--- config.mk ---
export PLATFORM = ihp-sg13g2
export DESIGN_NAME = key_sdram_tester
export DESIGN_NICKNAME = d
export VERILOG_FILES = /design/src/rtl/key_sdram_tester.sv
export SDC_FILE = /design/constraint.sdc
export NUM_CORES = 1
export LEC_CHECK = 0
export BUFFER_PORTS_ARGS = -buffer_cell sg13g2_buf_2
export CELL_PAD_IN_SITES_DETAIL_PLACEMENT = 1
export CELL_PAD_IN_SITES_GLOBAL_PLACEMENT = 2
export CORE_MARGIN = 18
export CORE_UTILIZATION = 30
export CTS_CLUSTER_DIAMETER = 120
export DETAILED_ROUTE_END_ITERATION = 10
export PLACE_DENSITY = 0.87
export SLEW_MARGIN = 20
export SYNTH_ARGS = -nofsm -noshare
export SYNTH_HDL_FRONTEND = slang
export SYNTH_SLANG_ARGS = --single-unit
--- constraint.sdc ---
create_clock -name clk -period 3.4 [get_ports clk]
set_input_delay 0.17 -clock clk [delete_from_list [all_inputs] [get_ports clk]]
set_output_delay 0.17 -clock clk [all_outputs]
set_load 0.01 [all_outputs]
--- src/rtl/key_sdram_tester.sv ---
// Key-driven SDRAM burst tester: alternates write-pattern and read-compare bursts on each accepted press.
// Optional macro KEY_SDRAM_TESTER_ADDR_INC_EN advances the burst base address after every read burst.
module key_sdram_tester #(
    parameter int                ADDR_W       = 24,
    parameter int                DATA_W       = 16,
    parameter int                BURST_LEN    = 8,
    parameter logic [DATA_W-1:0] PATTERN_SEED = 16'h5A00
) (
    input  logic              clk,
    input  logic              rst_n,
    input  logic              key_vld,
    output logic              wr_req,
    input  logic              wr_ack,
    output logic [ADDR_W-1:0] wr_addr,
    input  logic              wr_data_req,
    output logic [DATA_W-1:0] wr_data,
    input  logic              wr_done,
    output logic              rd_req,
    input  logic              rd_ack,
    output logic [ADDR_W-1:0] rd_addr,
    input  logic [DATA_W-1:0] rd_data,
    input  logic              rd_data_vld,
    input  logic              rd_done,
    output logic              busy,
    output logic              next_rd,
    output logic              err
);

    localparam int              IDX_W    = $clog2(BURST_LEN + 1);
    localparam logic [IDX_W-1:0] IDX_LAST = IDX_W'(BURST_LEN);

    localparam logic [2:0] S_IDLE = 3'd0;
    localparam logic [2:0] S_WREQ = 3'd1;
    localparam logic [2:0] S_WBST = 3'd2;
    localparam logic [2:0] S_RREQ = 3'd3;
    localparam logic [2:0] S_RBST = 3'd4;

    logic [2:0]        state_q, state_d;
    logic              wr_req_q, wr_req_d;
    logic              rd_req_q, rd_req_d;
    logic [IDX_W-1:0]  idx_q, idx_d;
    logic [7:0]        pass_q, pass_d;
    logic [ADDR_W-1:0] base_q, base_d;
    logic              next_rd_q, next_rd_d;
    logic              err_q, err_d;
    logic [IDX_W-1:0]  wr_idx;

    function automatic logic [DATA_W-1:0] pat(input logic [7:0] p, input logic [IDX_W-1:0] i);
        return PATTERN_SEED + DATA_W'(p) + DATA_W'(i);
    endfunction

    // Overrun write requests keep replaying the final word of the burst.
    assign wr_idx  = (idx_q == IDX_LAST) ? IDX_LAST - IDX_W'(1) : idx_q;
    assign wr_data = (state_q == S_WBST) ? pat(pass_q, wr_idx) : '0;
    assign wr_req  = wr_req_q;
    assign rd_req  = rd_req_q;
    assign wr_addr = base_q;
    assign rd_addr = base_q;
    assign busy    = (state_q != S_IDLE);
    assign next_rd = next_rd_q;
    assign err     = err_q;

    always_comb begin
        state_d   = state_q;
        wr_req_d  = wr_req_q;
        rd_req_d  = rd_req_q;
        idx_d     = idx_q;
        pass_d    = pass_q;
        base_d    = base_q;
        next_rd_d = next_rd_q;
        err_d     = err_q;
        case (state_q)
            S_IDLE: begin
                if (key_vld) begin
                    idx_d = '0;
                    if (next_rd_q) begin
                        state_d  = S_RREQ;
                        rd_req_d = 1'b1;
                    end else begin
                        state_d  = S_WREQ;
                        wr_req_d = 1'b1;
                    end
                end
            end
            S_WREQ: begin
                if (wr_ack) begin
                    state_d  = S_WBST;
                    wr_req_d = 1'b0;
                end
            end
            S_WBST: begin
                if (wr_data_req) begin
                    if (idx_q == IDX_LAST) err_d = 1'b1;
                    else                   idx_d = idx_q + IDX_W'(1);
                end
                if (wr_done) begin
                    if (idx_q != IDX_LAST) err_d = 1'b1;
                    state_d   = S_IDLE;
                    next_rd_d = 1'b1;
                end
            end
            S_RREQ: begin
                if (rd_ack) begin
                    state_d  = S_RBST;
                    rd_req_d = 1'b0;
                end
            end
            S_RBST: begin
                if (rd_data_vld) begin
                    if (idx_q == IDX_LAST) begin
                        err_d = 1'b1;
                    end else begin
                        if (rd_data != pat(pass_q, idx_q)) err_d = 1'b1;
                        idx_d = idx_q + IDX_W'(1);
                    end
                end
                if (rd_done) begin
                    if (idx_q != IDX_LAST) err_d = 1'b1;
                    state_d   = S_IDLE;
                    next_rd_d = 1'b0;
                    pass_d    = pass_q + 8'd1;
`ifdef KEY_SDRAM_TESTER_ADDR_INC_EN
                    base_d    = base_q + ADDR_W'(BURST_LEN);
`else
                    base_d    = '0;
`endif
                end
            end
            default: state_d = S_IDLE;
        endcase
    end

    always_ff @(posedge clk or negedge rst_n) begin
        if (!rst_n) begin
            state_q   <= S_IDLE;
            wr_req_q  <= 1'b0;
            rd_req_q  <= 1'b0;
            idx_q     <= '0;
            pass_q    <= '0;
            base_q    <= '0;
            next_rd_q <= 1'b0;
            err_q     <= 1'b0;
        end else begin
            state_q   <= state_d;
            wr_req_q  <= wr_req_d;
            rd_req_q  <= rd_req_d;
            idx_q     <= idx_d;
            pass_q    <= pass_d;
            base_q    <= base_d;
            next_rd_q <= next_rd_d;
            err_q     <= err_d;
        end
    end

endmodule

# After elaboration in Yosys (flattened, before gate mapping)
# Index checks and enable logic that the tools add are counted.
[totals]
inputBits = 25
reg_bits = 19
wordCells = 75
out_inout_bits = 69
[op_classes]
n_mux = 35
n_addsub = 5
n_reduce_logical = 12
eq_ne = 16
[op_table]
columns = ["cell", "count"]
rows = [
  ["$add A16 B4 Y16", 2],
  ["$mux W4", 5],
  ["$ne A2 B2 Y1 const B", 9],
  ["$mux W1", 17],
  ["$add A15 B8 Y16 const A", 1],
  ["$mux W16", 1],
  ["$ne A16 B16 Y1", 1],
  ["$mux W3", 5],
  ["$pmux W3 S5", 1],
  ["$pmux W4 S3", 1],
  ["$reduce_and A4 Y1", 3],
  ["$add A8 B1 Y8 const B", 1],
  ["$pmux W1 S2", 4],
  ["$eq A3 B2 Y1 const B", 2],
  ["$reduce_bool A2 Y1", 3],
  ["$reduce_bool A3 Y1", 2],
  ["$reduce_and A5 Y1", 1],
  ["$add A4 B1 Y4 const B", 1],
  ["$eq A4 B4 Y1 const B", 1],
  ["$ne A4 B4 Y1 const B", 1],
  ["$eq A3 B1 Y1 const B", 1],
  ["$eq A3 B3 Y1 const B", 1],
  ["$logic_not A3 Y1", 1],
  ["$reduce_and A3 Y1", 1],
  ["other kinds (2)", 2],
]

# Depth between registers and ports, before layout
# Gate-level depths: netlist of the first run.
[logic_depth]
word_depth = 9
ltp_mapped = 8
mapped_depth_nobuf = 7

# Worst setup path after synthesis of the first run
# OpenSTA, ideal clock, no wires.
[synth_path]
path_type = "register -> output"
startpoint = "register pass_q[0]"
endpoint = "output wr_data[7]"
t_arrival_ns = 1.207
slack_ns = 2.023
required_ns = 3.230
path_buffers = 1
stages_incl_launch_ff = 9
cell_sequence = "dfrbpq_1 -> buf_16 -> nand2_2 -> a22oi_1 -> a21o_1 -> a221oi_1 -> o21ai_1 -> nand3_1 -> mux2_1"
[synth_via]
elab_chain_cells = 3
[synth_rtl]
columns = ["element", "line_no", "text"]
rows = [
  ["from (decl)", "42", "logic [7:0] pass_q, pass_d;"],
  ["from (signal assigned)", "148", "pass_q <= pass_d;"],
  ["$add A15 B8 Y16", "49", "return PATTERN_SEED + DATA_W'(p) + DATA_W'(i);"],
  ["$add A16 B4 Y16", "49", ""],
  ["$mux W16", "54", "assign wr_data = (state_q == S_WBST) ? pat(pass_q, wr_idx) : '0;"],
  ["to (decl)", "16", "output logic [DATA_W-1:0] wr_data,"],
]
# No other way between the ends.

# Worst setup path in the final report of the first run
[layout_path]
startpoint = "register idx_q[0]"
endpoint = "output wr_data[7]"
[layout_via]
elab_chain_cells = 4
[layout_rtl]
columns = ["element", "line_no", "text"]
rows = [
  ["from (decl)", "41", "logic [IDX_W-1:0] idx_q, idx_d;"],
  ["from (signal assigned)", "147", "idx_q <= idx_d;"],
  ["$eq A4 B4 Y1", "53", "assign wr_idx = (idx_q == IDX_LAST) ? IDX_LAST - IDX_W'(1) : idx_q;"],
  ["$mux W4 (*)", "53", ""],
  ["$add A16 B4 Y16 (*)", "49", ""],
  ["$mux W16 (*)", "54", ""],
]
# Mark *: on every way between the ends. The rest lies on a longest branch, timed or not.

==> results of run 1 <==
stage by stage:
stage | std cells | util (%) | hold slack, ns | instance area (um2)
floorplan | 322 | - | 0.2487 | 3788
global placement | 311 | 32.22 | 0.2923 | 3634
detailed placement | 311 | 32.22 | 0.3009 | 3634
CTS | 317 | 32.92 | 0.1607 | 3712
global route | 317 | 32.92 | 0.1629 | 3712
finish | 317 | 32.92 | 0.1612 | 3712
cell families (layout without fill, tap and decap cells):
kind of cell / Yosys count / in the layout / share of synthesized area (%)
flip-flops: 19 / 19 / 27.17
multiplexers: 4 / 4 / 2.119
AO/OA/AOI/OAI: 45 / 45 / 13.45
AND/OR/NAND/NOR: 98 / 98 / 24.74
other: 1 / 51 / 0.2119
buffers and inverters: 76 / 71 / 20.02
XOR/XNOR: 29 / 29 / 12.29
worst max-delay path, cell delays in order, from the launching register on:
cell and delay, ns:
dfrbpq_1 0.26, buf_1 0.20, and2_1 0.15, a221oi_1 0.10, nor3_1 0.24, inv_1 0.08
o21ai_1 0.14, nand3_1 0.19, mux2_1 0.16, buf_2 0.08
per-layer routing:
| metal | wire (um) | part of all wire (%) | track usage [%] | vias up |
|---|---|---|---|---|
| Metal4 | 92 | 1.2 | 0 | 0 |
| Metal5 | 0 | 0 | 0 | - |
| Metal1 | - | - | - | 895 |
| Metal3 | 3565 | 45 | 8.260 | 18 |
| Metal2 | 4335 | 54 | 13.13 | 754 |
cell usage after synthesis (all sizes together):
cell / number / area [um2]
buf: 66 / 629.6
xnor2: 25 / 362.9
nand2: 22 / 166.9
nor2: 21 / 156.0
dfrbpq: 19 / 930.8
o21ai: 16 / 145.2
a21oi: 14 / 127.0
inv: 10 / 56.25
nand2b: 9 / 81.65
nand3: 9 / 81.65
nor2b: 9 / 81.65
and2: 8 / 72.58
a21o: 6 / 76.20
nor3: 6 / 54.43
a22oi: 5 / 54.24
or2: 5 / 45.36
a221oi: 4 / 58.06
mux2: 4 / 72.58
xor2: 4 / 58.06
nand4: 3 / 32.66
nor4: 2 / 21.77
and3: 1 / 12.70
nand3b: 1 / 12.70
or3: 1 / 12.70
or4: 1 / 14.52
tielo: 1 / 7.258
final timing paths:
path / depth (start not counted) / to / start
min in group asynchronous: 1 / idx_q[3] / rst_n
max reg2reg: 8 / err / idx_q[0]
max in group asynchronous: 3 / pass_q[4] / rst_n
min: 3 / state_q[2] / rd_ack
min reg2reg: 2 / wr_req / wr_req
max: 9 / wr_data[7] / idx_q[0]
power breakdown:
group	total (mW)	switching (mW)	internal [mW]
clock network	0.114	0.0584	0.0551
registers	0.408	0.0396	0.368
logic	0.430	0.256	0.174
cells in the final DEF (no fill, tap or decap), types with 4 or more instances in the layout:
cell type / instances
or2_1: 5
buf_1: 13
nand2b_1: 9
inv_1: 10
nor3_1: 6
xor2_1: 4
a22oi_1: 5
and2_1: 8
a221oi_1: 4
nor2b_1: 9
a21oi_1: 14
nand3_1: 9
nor2_1: 20
buf_4: 5
tielo: 51
buf_2: 42
mux2_1: 4
o21ai_1: 16
xnor2_1: 25
a21o_1: 6
dfrbpq_1: 19
nand2_1: 20
layout make-up:
| type | instances | area [um2] |
|---|---|---|
| Clock buffer | 5 | 72.58 |
| Fill cell | 892 | 7566 |
| Sequential cell | 19 | 930.8 |
| Tie cell | 51 | 370.1 |
| Clock inverter | 1 | 5.443 |
| Multi-Input combinational cell | 176 | 1802 |
| Timing Repair Buffer | 55 | 475.4 |
| Inverter | 10 | 56.25 |
state kept, by name, summed over array words and instances (netlist names):
name / flops
wr_req: 1
idx_q: 4
pass_q: 8
state_q: 3
next_rd: 1
rd_req: 1
err: 1
==> reports/metrics.csv, run 1 <==
stage,metric,value,unit
synth,Netlist Area Pre-Place,0.003426,mm2
synth,synth warn,1,
synth,"Distinct cells, synth",33,
worst_hold_path,Hold WC Path Type,in -> reg,
power_and_ir_drop,Total Power,0.9521,mW
route,Residual DRC,0,
place,gpl congestion,0.5201,
clock_tree,total CTS buffers,5,
global_route,global-route wire length before repair,11.94,mm
timing,final worst slack,1.450,ns
power_and_ir_drop,P_leak,452.6,nW
clock_tree,cts hold-fix bufs,0,
floorplanning,Die Area,0.02041,mm2
synth,syn avg cell area,12.59,um2
timing,skew final,0.009046,ns
status,outcome,finished clean,
power_and_ir_drop,Power Density,256.5,mW/mm2
clock_tree,clock slew at reported path FFs,0.04,ns
synth,post-synthesis cell count,272,
clock_tree,Post-CTS Setup Inserts,0,
floorplanning,Tap Cells,0,
synth,post-synthesis sequential area ratio,27.17,%
timing,Slew @ Worst Pin,0.2939,ns
route,drt pass-1 iters,4,
worst_setup_path,critical path type,reg -> out,
timing,post-route clock period utilization,57.35,%
timing,Setup TNS Final,0,ns
floorplanning,chip width,142.9,um
worst_setup_path,crit path DAT,1.78,ns
global_route,GRT Util Overall,5.212,%
cells_and_area,Area growth syn-to-layout,8.369,%
worst_setup_path,worst-path maximum fanout,8,
timing,max-fanout violation count,0,
global_route,antenna violations before repair,0,
timing,fin crit period,1.950,ns
timing,"Setup violations, final",0,
route,Avg Vias per Cell,5.259,
floorplanning,Core ar.,0.01128,mm2
place,Place WS,1.685,ns
floorplanning,row cnt,28,
place,HPWL after DPL,6.792,mm
clock_tree,CTS tree,built,
global_route,number of global-route vias before repair,1756,
clock_tree,Clock Latency Late Sink,0.19,ns
clock_tree,Clock Sinks,19,
place,count of input and output buffers,42,
timing,RSZ-0062 raised after global routing,no,
route,WL final,7.993,mm
clock_tree,H-Tree Depth,2,
power_and_ir_drop,VDD IR-drop max,3403,uV
floorplanning,starting density of the core,30.37,%
run,total of max-cap violations,0,
timing,max-slew violation count,0,
worst_setup_path,Reg2Reg Setup Slack,1.77,ns
clock_tree,Root Buffer,buf_4,
cells_and_area,fin nets,343,
cells_and_area,n_diodes,0,
route,routed wire length per instance,25.21,um
worst_setup_path,CP Capture Type,output port,
timing,Max Clock Freq,0.5129,GHz
route,"antenna viol nets, final",0,
worst_setup_path,Worst EP required,3.23,ns
timing,Final Hold Viols,0,
worst_setup_path,Startpoint Class,flop,
timing,Slew HR,88.28,%
cells_and_area,fraction of layout cells with a size suffix above 1,16.09,%
clock_tree,post_cts resized,0,
synth,register bit total from synthesis,19,
floorplanning,I/O pin total,94,
global_route,grt ovf,0,
route,detailed-route via count,1667,
route,Iter 0 DRT Violations,124,
clock_tree,CTS Buffer Depth,2,
floorplanning,die outline height,142.9,um
global_route,largest net degree at the start of global routing,9,
No activity file was read; power rests on OpenSTA's default activity.
==> inputs of run 2 (changes only) <==
- CORE_UTILIZATION: 30 -> 28
- PLACE_DENSITY: 0.87 -> 0.82
- clock period: 3.4 -> 1.8 ns (I/O delays scaled with it)
==> run 2 against run 1 <==
Compared with the run above: count of clock-buffer cells in the layout unchanged; register-to-register slack got worse by 1.5 ns; via count down 1.1%; sequential cell count unchanged; combinational power increased by 89%; clock power grew 82%; setup slack got worse by 1.3 ns; die area rose by 5.3%; critical path depth increased by 2; first-iteration DRC count decreased by 18%; global-route usage fell by 0.13 points; wire length grew 0.25%; critical path type unchanged; largest power group unchanged.
==> reports/metrics.csv, run 2 (synthesis results as in run 1) <==
stage,metric,value,unit
timing,final worst slack,0.1355,ns
floorplanning,I/O pin total,94,
global_route,largest net degree at the start of global routing,9,
global_route,global-route wire length before repair,12.46,mm
timing,fin crit period,1.664,ns
route,routed wire length per instance,24.89,um
cells_and_area,Largest regs,"pass_q: 8 flops, idx_q: 4 flops, state_q: 3 flops",
cells_and_area,post-route cell area,0.003759,mm2
timing,max-fanout violation count,0,
cells_and_area,max FFs per register,8,
global_route,antenna violations before repair,0,
floorplanning,Tap Cells,0,
clock_tree,Root Buffer,buf_4,
power_and_ir_drop,VDD IR-drop max,6345,uV
timing,max-slew violation count,0,
cells_and_area,Reg with most FFs,pass_q,
floorplanning,die outline height,146.6,um
cells_and_area,Reg area,930.8,um2
cells_and_area,Final Core Density,31.20,%
clock_tree,Clock Sinks,19,
run,total of max-cap violations,0,
route,Iter 0 DRT Violations,102,
place,Post-Place Cells,312,
worst_setup_path,Startpoint Class,flop,
route,detailed-route via count,1649,
worst_setup_path,worst-path maximum fanout,8,
timing,post-route clock period utilization,92.47,%
clock_tree,clock slew at reported path FFs,0.04,ns
global_route,grt ovf,0,
timing,skew final,0.003597,ns
route,"antenna viol nets, final",0,
power_and_ir_drop,Total Power,1.796,mW
global_route,number of global-route vias before repair,1831,
floorplanning,Die Area,0.02149,mm2
clock_tree,CTS tree,built,
worst_hold_path,Hold WC Path Type,in -> reg,
cells_and_area,"commonest non-fill, non-tap cell in the layout",tielo,
route,drt pass-1 iters,4,
timing,"Setup violations, final",0,
worst_setup_path,crit path DAT,1.57,ns
cells_and_area,Layout Cells excl Fill,322,
cells_and_area,"commonest non-fill, non-tap cells in the layout","tielo, buf_2, xnor2_1",
clock_tree,cts hold-fix bufs,0,
place,gpl congestion,0.5283,
place,Place WS,0.1861,ns
route,Avg Vias per Cell,5.121,
timing,Final Hold Viols,0,
cells_and_area,n_diodes,0,
cells_and_area,Multi-input gate area,0.001809,mm2
power_and_ir_drop,P_leak,497.7,nW
timing,WHS,0.08764,ns
place,placed inst area,0.003642,mm2
cells_and_area,fin nets,348,
floorplanning,starting density of the core,28.43,%
worst_setup_path,Worst EP required,1.71,ns
cells_and_area,fraction of layout cells with a size suffix above 1,16.77,%
timing,Slew @ Worst Pin,0.2215,ns
place,HPWL after DPL,6.828,mm
floorplanning,row cnt,29,
power_and_ir_drop,Power Density,477.6,mW/mm2
route,Residual DRC,0,
global_route,GRT Util Overall,5.078,%
cells_and_area,fillcell total,952,
timing,Setup TNS Final,0,ns
clock_tree,H-Tree Depth,2,
floorplanning,chip width,146.6,um
clock_tree,Clock Latency Late Sink,0.19,ns
floorplanning,Core ar.,0.01205,mm2
timing,Max Clock Freq,0.6008,GHz
clock_tree,total CTS buffers,5,
place,count of input and output buffers,42,
clock_tree,CTS Buffer Depth,2,
route,WL final,8.013,mm
status,outcome,finished clean,
worst_setup_path,CP Capture Type,output port,
timing,Slew HR,91.17,%
worst_setup_path,critical path type,reg -> out,
cells_and_area,Area growth syn-to-layout,9.746,%
-- run 2: cell types whose count changed in the layout (fill, tap and decap cells not counted), sizes merged --
cell	delta
buf	+5
-- run 2: repair_timing --
| action | 4_1_cts | 5_1_grt |
|---|---|---|
| setup buffers | 0 | 4 |
| pin swaps | 0 | 1 |
| gates cloned | 0 | 0 |
| setup endpoints to repair | 1 | 3 |
| gates resized for setup | 1 | 1 |
-- run 2: area by class of cell --
class / instances / area share (%)
inverter: 10 / 1.496
multi-input combinational: 176 / 48.12
clock buffer: 5 / 1.931
sequential: 19 / 24.76
tie: 51 / 9.846
timing repair buffer: 60 / 13.71
clock inverter: 1 / 0.1448
-- run 2: final timing paths --
check,depth (start not counted),from,slack [ns],to
worst max-delay path,11,idx_q[0],0.14,wr_data[5]
worst min-delay path,3,rd_ack,0.09,state_q[2]
worst max register to register,8,idx_q[1],0.31,err
worst min register to register,1,pass_q[4],0.29,pass_q[4]
max in group asynchronous,2,rst_n,1.34,pass_q[6]
min in group asynchronous,1,rst_n,0.16,pass_q[1]
-- run 2: critical path, stage by stage (launching register included) --
cell and delay (ns):
dfrbpq_1 0.25, buf_2 0.15, and2_1 0.13, a221oi_1 0.11, nor3_2 0.16, inv_1 0.06, o21ai_1 0.04, buf_2 0.11
buf_1 0.08, nand4_1 0.12, nand2b_1 0.08, buf_2 0.09
-- run 2: report_power, final --
group          internal (mW)  total (mW)  switching, mW
clock                  0.104       0.207          0.103
sequential             0.696       0.777         0.0808
combinational          0.338       0.811          0.473
total                   1.14        1.80          0.657
-- run 2: metal layers --
metal / vias to the layer above / global-route usage, % / share of wire, % / wire length [um]
Metal2: 721 / 13.06 / 55 / 4422
Metal3: 23 / 7.888 / 43 / 3455
Metal1: 905 / - / - / -
Metal5: - / 0 / 0 / 0
Metal4: 0 / 0 / 1.7 / 135
==> inputs of run 3 (changes only) <==
- ABC_AREA: not set -> 1
- CORE_UTILIZATION: 28 -> 26
- REMOVE_ABC_BUFFERS: not set -> 1
==> run 3 against run 2 <==
Compared with the run above: largest cell class unchanged; hold slack got worse by 0.032 ns; register-to-register slack worse by 0.07 ns; area after synthesis is 8.2% lower; critical path type unchanged.
==> reports/metrics.csv, run 3 <==
stage,metric,value,unit
status,outcome,finished clean,
worst_setup_path,crit path DAT,1.56,ns
floorplanning,row cnt,28,
power_and_ir_drop,Power Density,490.2,mW/mm2
cells_and_area,post-route cell area,0.003718,mm2
timing,Slew HR,91.41,%
route,Iter 0 DRT Violations,57,
route,Avg Vias per Cell,4.822,
timing,skew final,0.004954,ns
power_and_ir_drop,P_leak,462.9,nW
global_route,largest net degree at the start of global routing,9,
synth,post-synthesis sequential area ratio,29.60,%
timing,Final Hold Viols,0,
cells_and_area,Area growth syn-to-layout,18.23,%
synth,Synth area leaders,"dfrbpq_1, buf_1, nand2_1",
clock_tree,Clock Sinks,19,
clock_tree,Clock Latency Late Sink,0.19,ns
worst_setup_path,critical path type,reg -> out,
global_route,antenna violations before repair,0,
worst_setup_path,worst-path maximum fanout,5,
timing,max-fanout violation count,0,
route,drt pass-1 iters,4,
synth,most frequent cell after synthesis,buf_1,
route,WL final,7.673,mm
worst_setup_path,Startpoint Class,flop,
place,gpl congestion,0.5558,
route,"antenna viol nets, final",0,
clock_tree,CTS Buffer Depth,2,
synth,xor/xnor cell area share of the yosys netlist,6.463,%
synth,Simple-Gate Fraction of Synth Area,34.33,%
synth,"area leader, netlist",dfrbpq_1,
synth,post-synthesis cell count,285,
place,placed inst area,0.003518,mm2
worst_setup_path,Worst EP required,1.71,ns
cells_and_area,max FFs per register,8,
synth,most instantiated cells after synthesis,"buf_1, nand2_1, inv_1, nor2_1, dfrbpq_1",
clock_tree,clock slew at reported path FFs,0.04,ns
cells_and_area,Largest regs,"pass_q: 8 flops, idx_q: 4 flops, state_q: 3 flops",
power_and_ir_drop,Total Power,1.822,mW
floorplanning,starting density of the core,27.15,%
route,Residual DRC,0,
timing,Max Clock Freq,0.6071,GHz
synth,"Top FF cell, synth",dfrbpq_1,
synth,register bit total from synthesis,19,
cells_and_area,"commonest non-fill, non-tap cells in the layout","tielo, nand2_1, buf_2",
place,count of input and output buffers,42,
worst_setup_path,CP max stage delay,0.20,ns
synth,syn avg cell area,11.03,um2
worst_setup_path,crit path max-delay cell type,dfrbpq_2,
synth,Netlist Area Pre-Place,0.003144,mm2
cells_and_area,Reg with most FFs,pass_q,
global_route,grt ovf,0,
floorplanning,Die Area,0.02131,mm2
timing,post-route clock period utilization,91.51,%
synth,"Distinct cells, synth",24,
synth,post-synthesis mux area share,0,%
route,routed wire length per instance,22.05,um
power_and_ir_drop,VDD IR-drop max,4300,uV
timing,"Setup violations, final",0,
floorplanning,Tap Cells,0,
floorplanning,Core ar.,0.01158,mm2
run,total of max-cap violations,0,
floorplanning,chip width,146.0,um
synth,combinational family with the most area after synthesis,simple AND/OR/NAND/NOR gates,
clock_tree,H-Tree Depth,2,
floorplanning,I/O pin total,94,
cells_and_area,fin nets,374,
global_route,GRT Util Overall,4.746,%
cells_and_area,Final Core Density,32.10,%
place,HPWL after DPL,6.660,mm
worst_setup_path,CP top delay family,simple AND/OR/NAND/NOR gates,
worst_setup_path,worst path cell trace,inv_4 -> nor3_2 -> nand2_2 -> inv_4 -> o21ai_1 -> nor2_2 -> a21oi_2 -> nand2_2 -> nand2_2 -> a21oi_2 -> nand2_2 -> xnor2_1 -> nor2_1 -> buf_2,
global_route,number of global-route vias before repair,1764,
timing,max-slew violation count,0,
timing,fin crit period,1.647,ns
clock_tree,total CTS buffers,5,
synth,synth warn,1,
worst_setup_path,CP Capture Type,output port,
worst_setup_path,Worst Path Buf+Inv,3,
route,detailed-route via count,1678,
cells_and_area,"commonest non-fill, non-tap cell in the layout",tielo,
clock_tree,Root Buffer,buf_4,
cells_and_area,fraction of layout cells with a size suffix above 1,20.11,%
global_route,global-route wire length before repair,11.53,mm
clock_tree,CTS tree,built,
synth,post-synthesis compound-gate area fraction,10.61,%
worst_setup_path,cell mode on critical path,nand2_2,
floorplanning,die outline height,146.0,um
timing,Slew @ Worst Pin,0.2154,ns
worst_hold_path,Hold WC Path Type,in -> reg,
synth,Yosys top cell area share,29.60,%
cells_and_area,n_diodes,0,
run 3: power by group:
group	internal, mW	switching, mW
Combinational	0.315	0.496
Sequential	0.726	0.0836
Clock	0.104	0.0976
Total	1.14	0.677
run 3: cell families (layout without fill, tap and decap cells):
logic type,Yosys count,count (layout)
AOI/OAI and AO/OA,35,35
and+or+nand+nor,128,128
xor gates and xnor gates,14,14
DFF,19,19
other,1,51
buffers and inverters,88,101
run 3: timing repair:
item	4_1_cts	5_1_grt
setup buffers	0	16
hold buffers	0	0
endpoints found under the setup margin	0	5
gates resized for setup	0	3
run 3: area by class of cell:
type / count / area, um2
repair buffers: 61 / 518.9
flip-flops and latches: 19 / 936.2
clock buffers: 5 / 72.58
tie cells: 51 / 370.1
clock inverters: 1 / 5.443
fillers: 942 / 7865
multi-input cells: 177 / 1617
inverters: 34 / 197.8
run 3: through the flow:
step                      instances  worst slack, ns  hold WS (ns)  setup TNS (ns)
after global routing            348        -0.009328       0.05029       -0.009328
after global placement          326           0.2744        0.2469               0
after CTS                       332          0.03226       0.04782               0
final                           348           0.1528       0.05591               0
after detailed placement        326           0.2528        0.2519               0
after floorplan                 281           0.4588        0.1713               0
run 3: worst paths after layout:
path / start / end / slack [ns] / cells after the start
setup / recovery: idx_q[3] / wr_data[7] / 0.15 / 14
hold / removal: rd_done / state_q[2] / 0.06 / 2
setup reg to reg: state_q[2] / pass_q[7] / 0.24 / 10
hold reg to reg: rd_req / rd_req / 0.29 / 2
max in group asynchronous: rst_n / pass_q[5] / 1.36 / 2
min in group asynchronous: rst_n / idx_q[3] / 0.15 / 1
run 3: worst register-to-register path, delay by kind of cell, from the launching register on:
kind / cells / stage delay, ns
simple gates: 7 / 0.97
flops: 1 / 0.23
buf+inv: 2 / 0.14
xor+xnor: 1 / 0.10
run 3: routing by layer:
| layer | track usage, % | wire (um) | vias up |
|---|---|---|---|
| Metal1 | - | - | 937 |
| Metal2 | 11.85 | 4339 | 727 |
| Metal3 | 7.648 | 3278 | 14 |
| Metal4 | 0 | 55 | 0 |
| Metal5 | 0 | 0 | - |
